[src/rtl/ballot_pkg.sv]
// Shared constants and types for the ballot input front end.
package ballot_pkg;

    localparam int NUM_CAND = 3;

    localparam int CAND_BJP = 0;
    localparam int CAND_INC = 1;
    localparam int CAND_JDS = 2;

    localparam int          BALLOT_W   = 6;
    localparam logic [5:0]  BALLOT_MAX = 6'd63;

    typedef enum logic [2:0] {
        IDLE,
        ARMED,
        CAST,
        LOCKOUT,
        CLOSED
    } ballot_state_t;

    // Number of set bits in a candidate vector.
    function automatic logic [1:0] popcount3(input logic [NUM_CAND-1:0] v);
        return 2'(v[0]) + 2'(v[1]) + 2'(v[2]);
    endfunction

endpackage

[src/rtl/ballot_input_ctrl_button_debounce.sv]
// One push-button path: two-flop synchroniser, debounce counter and a
// registered rising-edge detector on the debounced level.
module button_debounce #(
    parameter int DEBOUNCE_CYCLES = 4
) (
    input  logic clk,
    input  logic rst,
    input  logic btn_i,
    output logic level,
    output logic press
);

    localparam int CW = (DEBOUNCE_CYCLES < 2) ? 1 : $clog2(DEBOUNCE_CYCLES + 1);

    logic          sync1_q, sync2_q;
    logic          level_q, press_q;
    logic [CW-1:0] cnt_q;
    logic          differ, flip;

    assign differ = (sync2_q != level_q);
    // The counter would reach DEBOUNCE_CYCLES on this edge: flip instead of
    // storing that value, so the counter never needs to hold it.
    assign flip   = differ && (cnt_q == CW'(DEBOUNCE_CYCLES - 1));

    // Synchronise, count disagreement cycles, flip level and flag rising edges.
    always_ff @(posedge clk) begin
        if (rst) begin
            sync1_q <= 1'b0;
            sync2_q <= 1'b0;
            level_q <= 1'b0;
            press_q <= 1'b0;
            cnt_q   <= '0;
        end else begin
            sync1_q <= btn_i;
            sync2_q <= sync1_q;
            press_q <= flip && !level_q;
            if (!differ) begin
                cnt_q <= '0;
            end else if (flip) begin
                level_q <= !level_q;
                cnt_q   <= '0;
            end else begin
                cnt_q <= cnt_q + CW'(1);
            end
        end
    end

    assign level = level_q;
    assign press = press_q;

endmodule

[src/rtl/ballot_input_ctrl.sv]
// Ballot front end: debounced candidate buttons feed a one-vote-per-arm FSM
// that emits single-cycle vote pulses and counts accepted ballots.
module ballot_input_ctrl
    import ballot_pkg::*;
#(
    parameter int DEBOUNCE_CYCLES = 4,
    parameter int LOCKOUT_CYCLES  = 8
) (
    input  logic                clk,
    input  logic                rst,
    input  logic                i_btn_BJP,
    input  logic                i_btn_INC,
    input  logic                i_btn_JDS,
    input  logic                i_enable,
    input  logic                i_voting_over,
    output logic                o_BJP,
    output logic                o_INC,
    output logic                o_JDS,
    output logic                o_ready,
    output logic                o_reject,
    output logic [BALLOT_W-1:0] o_ballots
);

    localparam int LW = (LOCKOUT_CYCLES < 2) ? 1 : $clog2(LOCKOUT_CYCLES + 1);

    logic [NUM_CAND-1:0] btn_raw, level, press;
    logic [NUM_CAND-1:0] other_high;
    logic                accept, reject_ev, lock_done;

    ballot_state_t       state_q;
    logic [NUM_CAND-1:0] vote_q;
    logic                ready_q, reject_q;
    logic [BALLOT_W-1:0] ballots_q;
    logic [LW-1:0]       lock_cnt_q;

    assign btn_raw = {i_btn_JDS, i_btn_INC, i_btn_BJP};

    for (genvar g = 0; g < NUM_CAND; g++) begin : g_btn
        button_debounce #(
            .DEBOUNCE_CYCLES(DEBOUNCE_CYCLES)
        ) u_db (
            .clk   (clk),
            .rst   (rst),
            .btn_i (btn_raw[g]),
            .level (level[g]),
            .press (press[g])
        );
    end

    // A press is tainted when any other candidate's debounced level is high.
    always_comb begin
        other_high = '0;
        for (int i = 0; i < NUM_CAND; i++) begin
            other_high[i] = press[i] && |(level & ~(NUM_CAND'(1) << i));
        end
    end

    assign accept    = (popcount3(press) == 2'd1) && !(|other_high);
    assign reject_ev = (|press) && !accept;
    assign lock_done = (lock_cnt_q == LW'(LOCKOUT_CYCLES - 1));

    // Ballot FSM with registered outputs; end-of-poll overrides everything.
    always_ff @(posedge clk) begin
        if (rst) begin
            state_q    <= IDLE;
            vote_q     <= '0;
            ready_q    <= 1'b0;
            reject_q   <= 1'b0;
            ballots_q  <= '0;
            lock_cnt_q <= '0;
        end else begin
            vote_q   <= '0;
            reject_q <= 1'b0;
            if (i_voting_over) begin
                state_q <= CLOSED;
                ready_q <= 1'b0;
            end else begin
                case (state_q)
                    IDLE: begin
                        if (i_enable) begin
                            state_q <= ARMED;
                            ready_q <= 1'b1;
                        end
                    end
                    ARMED: begin
                        if (accept) begin
                            // The one-hot press vector is the latched candidate.
                            state_q <= CAST;
                            vote_q  <= press;
                            ready_q <= 1'b0;
                            if (ballots_q != BALLOT_MAX) begin
                                ballots_q <= ballots_q + BALLOT_W'(1);
                            end
                        end else if (reject_ev) begin
                            reject_q <= 1'b1;
                        end
                    end
                    CAST: begin
                        state_q    <= LOCKOUT;
                        lock_cnt_q <= '0;
                    end
                    LOCKOUT: begin
                        // Saturate the count, then wait for every button to be released.
                        if (!lock_done) begin
                            lock_cnt_q <= lock_cnt_q + LW'(1);
                        end else if (!(|level)) begin
                            state_q <= IDLE;
                        end
                    end
                    CLOSED: begin
                        state_q <= CLOSED;
                    end
                    default: begin
                        state_q <= IDLE;
                        ready_q <= 1'b0;
                    end
                endcase
            end
        end
    end

    assign o_BJP     = vote_q[CAND_BJP];
    assign o_INC     = vote_q[CAND_INC];
    assign o_JDS     = vote_q[CAND_JDS];
    assign o_ready   = ready_q;
    assign o_reject  = reject_q;
    assign o_ballots = ballots_q;

endmodule

[config.mk]
export PLATFORM = asap7
export DESIGN_NAME = ballot_input_ctrl
export DESIGN_NICKNAME = d
export VERILOG_FILES = /design/src/rtl/ballot_pkg.sv /design/src/rtl/ballot_input_ctrl_button_debounce.sv /design/src/rtl/ballot_input_ctrl.sv
export SDC_FILE = /design/constraint.sdc
export NUM_CORES = 1
export LEC_CHECK = 0
export BUFFER_PORTS_ARGS = -buffer_cell BUFx4_ASAP7_75t_R
export CORE_MARGIN = 1
export CORE_UTILIZATION = 47
export CORNER = BC
export CTS_BUF_LIST = BUFx8_ASAP7_75t_R
export DETAILED_ROUTE_END_ITERATION = 10
export GPL_ROUTABILITY_DRIVEN = 0
export PLACE_DENSITY = 0.67
export SLEW_MARGIN = 20
export SYNTH_ARGS = -nofsm -noshare
export SYNTH_HDL_FRONTEND = slang
export SYNTH_SLANG_ARGS = --single-unit
[constraint.sdc]
# times in ps, capacitances in fF
create_clock -name clk -period 200 [get_ports clk]
set_input_delay 30 -clock clk [delete_from_list [all_inputs] [get_ports clk]]
set_output_delay 30 -clock clk [all_outputs]
set_load 5 [all_outputs]
==> results of run 1 <==
-- critical path, cell delays in order, from the launching register on --
cell      delay (ps)
DFFHQNx1          58
NAND2x2           11
OR5x1             37
OA21x2            25
OR5x1             34
AND3x2            14
-- power groups by stage --
stage	logic, mW	clock network [mW]	registers (mW)
2_1_floorplan	0.0243	0	0.310
3_3_place_gp	0.0271	0	0.312
3_5_place_dp	0.0274	0	0.312
4_1_cts	0.0275	0.257	0.303
5_1_grt	0.0286	0.265	0.303
6_report	0.0273	0.253	0.303
-- layer usage --
layer | part of all wire (%) | vias up | global-route usage, %
M1 | - | 659 | -
M5 | 3.1 | 0 | 2.07
M7 | 0 | - | 0
M4 | 7.8 | 14 | 2.60
M2 | 40 | 808 | 11.3
M6 | 0 | 0 | 0
M3 | 49 | 70 | 10.7
-- registers in the layout, indices dropped and copies added (netlist names) --
name                cells
g_btn.u_db.cnt_q        9
g_btn.u_db.level        3
g_btn.u_db.press        3
g_btn.u_db.sync1_q      3
g_btn.u_db.sync2_q      3
lock_cnt_q              4
o_ballots               6
o_ready                 1
o_reject                1
state_q                 3
vote_q                  3
-- cell usage in the layout, fill, tap and decap left out, types with 5 or more instances in the layout --
master / Yosys / layout
NOR2x1: 10 / 10
OA211x2: 10 / 10
XOR2x2: 7 / 7
BUFx4: 0 / 17
AND2x2: 5 / 5
NAND2x1: 11 / 11
OA21x2: 11 / 11
BUFx3: 0 / 7
INVx1: 28 / 28
AND4x1: 6 / 6
OR4x1: 9 / 9
BUFx8: 0 / 6
AND3x1: 10 / 10
DFFHQNx1: 39 / 39
OAI21x1: 6 / 6
-- metrics by stage --
step                      setup WS, ps  hold slack (ps)  cell area (um2)
final                             15.7             9.63             29.0
after global routing              11.7             9.30             29.0
after CTS                         15.8             9.95             29.0
after detailed placement          16.8             33.2             27.8
after global placement            19.3             33.1             27.8
after floorplan                   17.8             32.2             24.7
-- synth_stat cells (all sizes together) --
library cell,instances
NOR3,4
NOR2,10
OR5,2
OR2,3
OA211,10
AOI21,1
AO21,2
AND5,2
OR3,5
AND4,6
NAND2,12
BUF,8
AND2,5
INV,28
XOR2,7
OAI21,6
DFFHQN,39
AND3,11
OA21,11
OR4,9
OA22,1
-- kinds of logic after synthesis --
| family | Yosys count | share of synthesized area, % |
|---|---|---|
| xor+xnor | 7 | 4.55 |
| compound gates | 31 | 13.9 |
| buf+inv | 36 | 8.21 |
| simple gates | 69 | 27.3 |
| flops | 39 | 46.0 |
-- how the worst max path moves through the flow --
| stage | to | slack (ps) | depth (start not counted) |
|---|---|---|---|
| final | o_ballots[4] | 16 | 5 |
| after global routing | o_ballots[4] | 12 | 5 |
| after CTS | o_ballots[4] | 16 | 5 |
| after detailed placement | lock_cnt_q[2] | 17 | 5 |
| after global placement | o_ballots[4] | 19 | 5 |
| after floorplan | o_ballots[4] | 18 | 6 |
-- cell type report --
class	instances	area share, %
multi-input combinational	107	39.0
timing repair buffer	24	8.09
clock buffer	6	3.62
inverter	28	4.22
clock inverter	2	0.654
tap	52	5.23
sequential	39	39.2
==> results.cfg, run 1 <==
[global_routing]
grt_max_degree = 17
grt.overflow.total = 0
grt_use_total_pct = 5.46
grt_pass1_wl_um = 608
first_global_vias = 1474

[critical_path]
path_max_fanout = 9
criticalPathCategory = register to register
rr_endpoint = o_ballots[4]
end_kind = register
r2r_cells = 5
cp.arrival_ps = 217
crit_start = state_q[2]
cp.required_ps = 233
start_kind = register
reg2reg_slack_ps = 16
r2r-start = state_q[2]

[place]
hpwl_um = 273
numPortBuffers = 17
placed_cells = 250

[sta]
finalSetupTns_ps = 0
drv_slew = 0
hold_violations = 0
rsz0062_at_grt = false
max-slew-margin-rel_pct = 83.4
finalSetupViolCount = 0
worst_pin_slew_ps = 53.0
clock_skew_ps = 1.86
period_share_pct = 92.2
min_period_ps = 184
clock.fmax_ghz = 5.42

[clock_network]
clockBufferDepth = 2
cts_tree = done
root_buffer = BUFx8
cts_resized = 0
postCtsSetupBuffers = 0
clkTransAtPathRegs_ps = 13
htree_num_levels = 2
cts_sinks = 39
holdBufCountCts = 0
clk_latency_ps = 37
cts_buffers = 5

[pwr]
ir_drop_v = 0.00433
p_int_uw = 455
power.density_mw_per_mm2 = 20100
clkPwrFrac_pct = 43.4
swShare_pct = 22.0
p_sw_uw = 128
leakage_nw = 18.2
seq_power_share_pct = 51.9
p_comb_share_pct = 4.7
power_uw = 584

[final_layout]
nFillCells = 245
n_antenna_cell = 0
layoutNonFillerInstCount = 258
area_growth_syn_to_layout_pct = 17.4
regArea_um2 = 11.4
drive_gt1_share_pct = 35.0
fin_nets = 212
multi_input_area_um2 = 11.3
final_util_pct = 57.5

[logic_synthesis]
synth.distinct_cells = 25
synth_top_area_cell = DFFHQNx1
synth_area_um2 = 24.7
syn_nets = 189
synth_top_cell_area_share_pct = 46.0
synth_warnings = 1
ys_ff_latch = 39
avgSynthCellArea_um2 = 0.136
ys_seq_area_share_pct = 46.0
ys_top_cells_by_area = DFFHQNx1 (46%), INVx1 (5.0%), OA211x2 (4.7%), OA21x2 (4.5%), XOR2x2 (4.5%)
syn_inst = 182

[detailed_routing]
drc = 0
wl_m4_um = 28
drtIter0Drc = 20
vias = 1551
wl_m2_um = 143
m3_length_um = 174
antenna_left = 0
vias_per_cell = 6.01
first_pass_iters = 2
drt-total-wl_um = 357
avgRoutedWirePerCell_um = 1.38

[floorplanning]
coreArea_um2 = 50.4
io_pins = 18
core.rowCount = 26
die_w_um = 9.25
start_util_pct = 49.0
die_area_um2 = 85.5
fp.dieH_um = 9.25

[worst_hold_path]
min_to = g_btn[2].u_db.sync1_q
hp-class = primary input to register
whs_path_depth = 2
worstHoldStart = i_btn_JDS

[run]
cap_violations = 0

[status]
status = complete, no violations
No activity file was read; power rests on OpenSTA's default activity.
==> run 2, diff against run 1 <==
--- a/config.mk
+++ b/config.mk
@@ -12,7 +12,7 @@
 export CTS_BUF_LIST = BUFx8_ASAP7_75t_R
 export DETAILED_ROUTE_END_ITERATION = 10
 export GPL_ROUTABILITY_DRIVEN = 0
-export PLACE_DENSITY = 0.67
+export PLACE_DENSITY = 0.77
 export SLEW_MARGIN = 20
 export SYNTH_ARGS = -nofsm -noshare
 export SYNTH_HDL_FRONTEND = slang
==> run 2 against run 1 <==
Fmax is essentially flat. Non-clock buffer count shrank 2. Register-to-register slack about the same. Sequential share of layout area increased by 0.32 points. Sequential power is essentially flat. Count of clock-buffer cells in the layout unchanged. First-iteration DRC count fell by 85%. Clock power down 5%. Cell area shrank 0.80%. Combinational power is 2% higher. Setup slack gained 0.17 ps.
==> results.cfg, run 2 (synthesis results as in run 1) <==
[pwr]
swShare_pct = 20.9
power_uw = 572
p_sw_uw = 120
p_comb_share_pct = 4.9
ir_drop_v = 0.00502
leakage_nw = 17.8
seq_power_share_pct = 53.0
p_int_uw = 452
clkPwrFrac_pct = 42.2
power.density_mw_per_mm2 = 19900

[sta]
rsz0062_at_grt = false
period_share_pct = 92.1
max-slew-margin-rel_pct = 72.1
finalSetupViolCount = 0
min_period_ps = 184
hold_violations = 0
worst_pin_slew_ps = 89.3
clock.fmax_ghz = 5.43
finalSetupTns_ps = 0
clock_skew_ps = 1.83
setup_ws_ps = 15.8
whs_ps = 10.6
drv_slew = 0

[global_routing]
grt_max_degree = 20
first_global_vias = 1489
grt_pass1_wl_um = 587
grt.overflow.total = 0
grt_use_total_pct = 5.28

[critical_path]
r2r_cells = 5
path_max_fanout = 9
crit_chain = NAND2x2, OR5x1, OA21x2, OR5x1, AND3x2
crit_start = state_q[1]
criticalPathCategory = register to register
crit_path_frequent_cell = OR5x1
cp-endpoint = o_ballots[4]
slowest_stage = DFFHQNx1
rr_endpoint = o_ballots[4]
cp.arrival_ps = 217
r2r-start = state_q[1]
slowest_delay_ps = 57
start_kind = register
cp.required_ps = 233
end_kind = register
reg2reg_slack_ps = 16

[floorplanning]
core.rowCount = 26
fp.dieH_um = 9.25
io_pins = 18
die_area_um2 = 85.5
start_util_pct = 49.0
coreArea_um2 = 50.4
die_w_um = 9.25

[clock_network]
clk_latency_ps = 36
cts_buffers = 5
cts_sinks = 39
postCtsSetupBuffers = 0
root_buffer = BUFx8
cts_tree = done
clockBufferDepth = 2
holdBufCountCts = 0
htree_num_levels = 2
clkTransAtPathRegs_ps = 12
cts_resized = 0

[status]
status = complete, no violations

[final_layout]
n_antenna_cell = 0
final_util_pct = 57.1
nFillCells = 253
final_common_cell = DFFHQNx1
fin_nets = 210
final_cell_mix = DFFHQNx1 (39), INVx1 (28), BUFx4 (17)
drive_gt1_share_pct = 34.3
area_growth_syn_to_layout_pct = 16.5
largest_register_ffs = 9
regArea_um2 = 11.4
multi_input_area_um2 = 11.3
largest_register = g_btn.u_db.cnt_q

[detailed_routing]
antenna_left = 0
vias_per_cell = 6.05
drt-total-wl_um = 342
drtIter0Drc = 3
avgRoutedWirePerCell_um = 1.34
drc = 0
first_pass_iters = 4
vias = 1548

[worst_hold_path]
worstHoldStart = i_btn_JDS
hp-class = primary input to register

[place]
dp_slack_ps = 16.4
hpwl_um = 252
numPortBuffers = 17

[run]
cap_violations = 0
## run 2: changes by cell type in the layout (fill, tap and decap cells not counted), sizes merged
cell and delta:
BUF -2
## run 2: layout make-up
class / instances / area share (%)
multi-input cells: 107 / 39.3
clock buffers: 6 / 3.65
flip-flops and latches: 39 / 39.5
clock inverters: 2 / 0.456
inverters: 28 / 4.26
repair buffers: 22 / 7.55
well taps: 52 / 5.27
## run 2: how the worst min path moves through the flow
stage,cells after the start,endpoint,slack (ps)
final,2,g_btn[2].u_db.sync1_q,11
after global routing,2,g_btn[1].u_db.sync1_q,9
after CTS,2,o_ballots[5],10
after detailed placement,1,g_btn[1].u_db.sync2_q,34
after global placement,1,g_btn[2].u_db.sync2_q,33
after floorplan,1,g_btn[0].u_db.sync1_q,32
## run 2: metal layers
metal  up-vias  routed length [um]  track usage, %
M7           -                   0               0
M6           0                   0               0
M5           0                  11            2.56
M4          13                  25            2.12
M3          75                 167            10.5
M2         805                 138            10.6
M1         655                   -               -
## run 2: worst max-delay path: cells and delay by family (launching register included)
| family | cells | cell delay, ps |
|---|---|---|
| AOI/OAI and AO/OA | 1 | 25 |
| DFF | 1 | 57 |
| and+or+nand+nor | 4 | 97 |
## run 2: power groups by stage
stage	Clock (mW)	Combinational, mW	Sequential, mW
after floorplan	0	0.0243	0.310
after global placement	0	0.0279	0.312
after detailed placement	0	0.0279	0.312
after CTS	0.244	0.0280	0.303
after global routing	0.253	0.0290	0.303
final	0.241	0.0279	0.303
## run 2: through the flow
stage,area (um2),instances
floorplan,24.7,182
global placement,27.6,248
detailed placement,27.6,248
CTS,28.8,256
global route,28.8,256
finish,28.8,256
==> run 3, diff against run 2 <==
--- a/config.mk
+++ b/config.mk
@@ -13,7 +13,10 @@
 export DETAILED_ROUTE_END_ITERATION = 10
 export GPL_ROUTABILITY_DRIVEN = 0
 export PLACE_DENSITY = 0.77
+export RECOVER_POWER = 100
 export SLEW_MARGIN = 20
 export SYNTH_ARGS = -nofsm -noshare
 export SYNTH_HDL_FRONTEND = slang
+export SYNTH_HIERARCHICAL = 1
+export SYNTH_MINIMUM_KEEP_SIZE = 0
 export SYNTH_SLANG_ARGS = --single-unit
==> run 3 against run 2 <==
Critical path depth is 1 higher. Via count decreased by 1.9%. Sequential power about the same. First-iteration DRC count rose to 3.3 times the previous value. Clock skew rose by 0.65 ps. Critical endpoint is now o_ballots[5].
==> results.cfg, run 3 <==
[clock_network]
root_buffer = BUFx8
htree_num_levels = 2
clk_latency_ps = 37
clockBufferDepth = 2
cts_resized = 0
cts_sinks = 39
holdBufCountCts = 0
cts_buffers = 5
cts_tree = done
postCtsSetupBuffers = 0
clkTransAtPathRegs_ps = 11

[global_routing]
m2_usage_pct = 11.6
first_global_vias = 1452
grt.overflow.total = 0
grt_busiest_layer = M2
grt_pass1_wl_um = 584
grt_max_degree = 15
grt_util_m3_pct = 9.34
grt_use_total_pct = 5.09
use_m4_pct = 2.25

[final_layout]
largest_register = g_btn.u_db/cnt_q
final_cell_mix = DFFHQNx1 (39), INVx1 (35), BUFx4 (16)
final_area_um2 = 29.3
n_antenna_cell = 0
largest_register_ffs = 9
final_util_pct = 57.2
fin_nets = 220
drive_gt1_share_pct = 30.8
final_common_cell = DFFHQNx1
area_growth_syn_to_layout_pct = 16.1

[logic_synthesis]
yosys.cell_count.top_type = DFFHQNx1
synth_top_cell_area_share_pct = 45.1
synth.distinct_cells = 34
avgSynthCellArea_um2 = 0.136
syn_nets = 193
synthFlopType = DFFHQNx1
synth_warnings = 35
synth_top_area_cell = DFFHQNx1
ys_seq_area_share_pct = 45.1
ys_top_cells_by_area = DFFHQNx1 (45%), INVx1 (5.7%), AND3x1 (5.2%), NOR2x1 (3.5%), OA21x2 (3.2%)
syn_inst = 186
ys_ff_latch = 39
synth_common_cells = DFFHQNx1 (39), INVx1 (33), AND3x1 (15)
async_flop_share_pct = 0
synth_area_um2 = 25.2

[place]
placed_area_um2 = 28.7
hpwl_um = 250
numPortBuffers = 17

[critical_path]
end_kind = register
path_max_fanout = 7
cp-endpoint = o_ballots[5]
rr_endpoint = o_ballots[5]
cp.required_ps = 227
criticalPathCategory = register to register
cp.arrival_ps = 212
start_kind = register
crit_start = g_btn[0].u_db/level
reg2reg_slack_ps = 15
r2r-start = g_btn[0].u_db/level
r2r_cells = 6

[floorplanning]
die_area_um2 = 87.0
coreArea_um2 = 51.2
start_util_pct = 49.3
fp.dieH_um = 9.33
core.rowCount = 26
die_w_um = 9.33
io_pins = 18

[detailed_routing]
drc = 0
drt-total-wl_um = 322
antenna_left = 0
vias = 1518
drtIter0Drc = 10
avgRoutedWirePerCell_um = 1.21
first_pass_iters = 2
vias_per_cell = 5.71

[pwr]
leakage_nw = 18.5
power.density_mw_per_mm2 = 18700
ir_drop_v = 0.00472

[sta]
min_period_ps = 185
hold_violations = 0
finalSetupViolCount = 0
whs_ps = 11.4
rsz0062_at_grt = false
max-slew-margin-rel_pct = 83.8
clock.fmax_ghz = 5.41
period_share_pct = 92.5
drv_slew = 0
clock_skew_ps = 2.49
finalSetupTns_ps = 0
worst_pin_slew_ps = 52.0

[worst_hold_path]
whs_path_depth = 2
hp-class = primary input to register
worstHoldStart = i_btn_INC

[status]
status = complete, no violations

[run]
cap_violations = 0
==> run 3: kinds of logic (layout without fill, tap and decap cells) <==
family | count (synthesis) | count (layout) | synth area share (%)
compound gates | 31 | 31 | 14.6
xor+xnor | 7 | 7 | 4.62
buf+inv | 40 | 68 | 7.91
flops | 39 | 39 | 45.1
simple gates | 69 | 69 | 27.8
==> run 3: layout make-up <==
class,count,area (um2)
well taps,52,1.52
clock buffers,5,0.875
multi-input cells,107,11.5
inverters,36,1.62
fillers,267,21.9
clock inverters,3,0.146
flip-flops and latches,39,11.4
repair buffers,24,2.25
==> run 3: worst min-delay path by stage <==
stage	end	slack, ps
after global placement	g_btn[1].u_db/sync2_q	33
after detailed placement	g_btn[1].u_db/sync2_q	33
after floorplan	g_btn[0].u_db/sync2_q	25
final	g_btn[1].u_db/sync1_q	11
after CTS	g_btn[1].u_db/sync1_q	11
after global routing	g_btn[2].u_db/sync1_q	10
==> run 3: metrics by stage <==
| step | setup WS [ps] | instances | power, mW |
|---|---|---|---|
| 6_report | 15.0 | 266 | 0.547 |
| 5_1_grt | 9.96 | 266 | 0.559 |
| 4_1_cts | 17.5 | 266 | 0.552 |
| 3_5_place_dp | 13.0 | 258 | 0.343 |
| 3_3_place_gp | 15.0 | 258 | 0.343 |
| 2_1_floorplan | 0.538 | 186 | 0.334 |
==> run 3: worst max-delay path: stages (launching register included) <==
cell and delay, ps:
DFFHQNx1 39, INVx1 13, OR4x1 33, OR4x1 33, OAI21x1 16, BUFx2 24, AO32x1 19
==> run 3: power by group <==
| group | internal [mW] | switching, mW | total (mW) | leakage [nW] |
|---|---|---|---|---|
| clock | 0.117 | 0.0968 | 0.214 | 0.826 |
| sequential | 0.299 | 0.00463 | 0.303 | 6.40 |
| combinational | 0.0142 | 0.0158 | 0.0300 | 11.3 |
| total | 0.430 | 0.117 | 0.547 | 18.5 |
==> run 3: metal layers <==
| metal | up-vias | part of all wire, % | wire [um] |
|---|---|---|---|
| M5 | 0 | 2.8 | 9 |
| M7 | - | 0 | 0 |
| M6 | 0 | 0 | 0 |
| M1 | 668 | - | - |
| M4 | 10 | 7.8 | 25 |
| M2 | 788 | 43 | 139 |
| M3 | 52 | 46 | 148 |
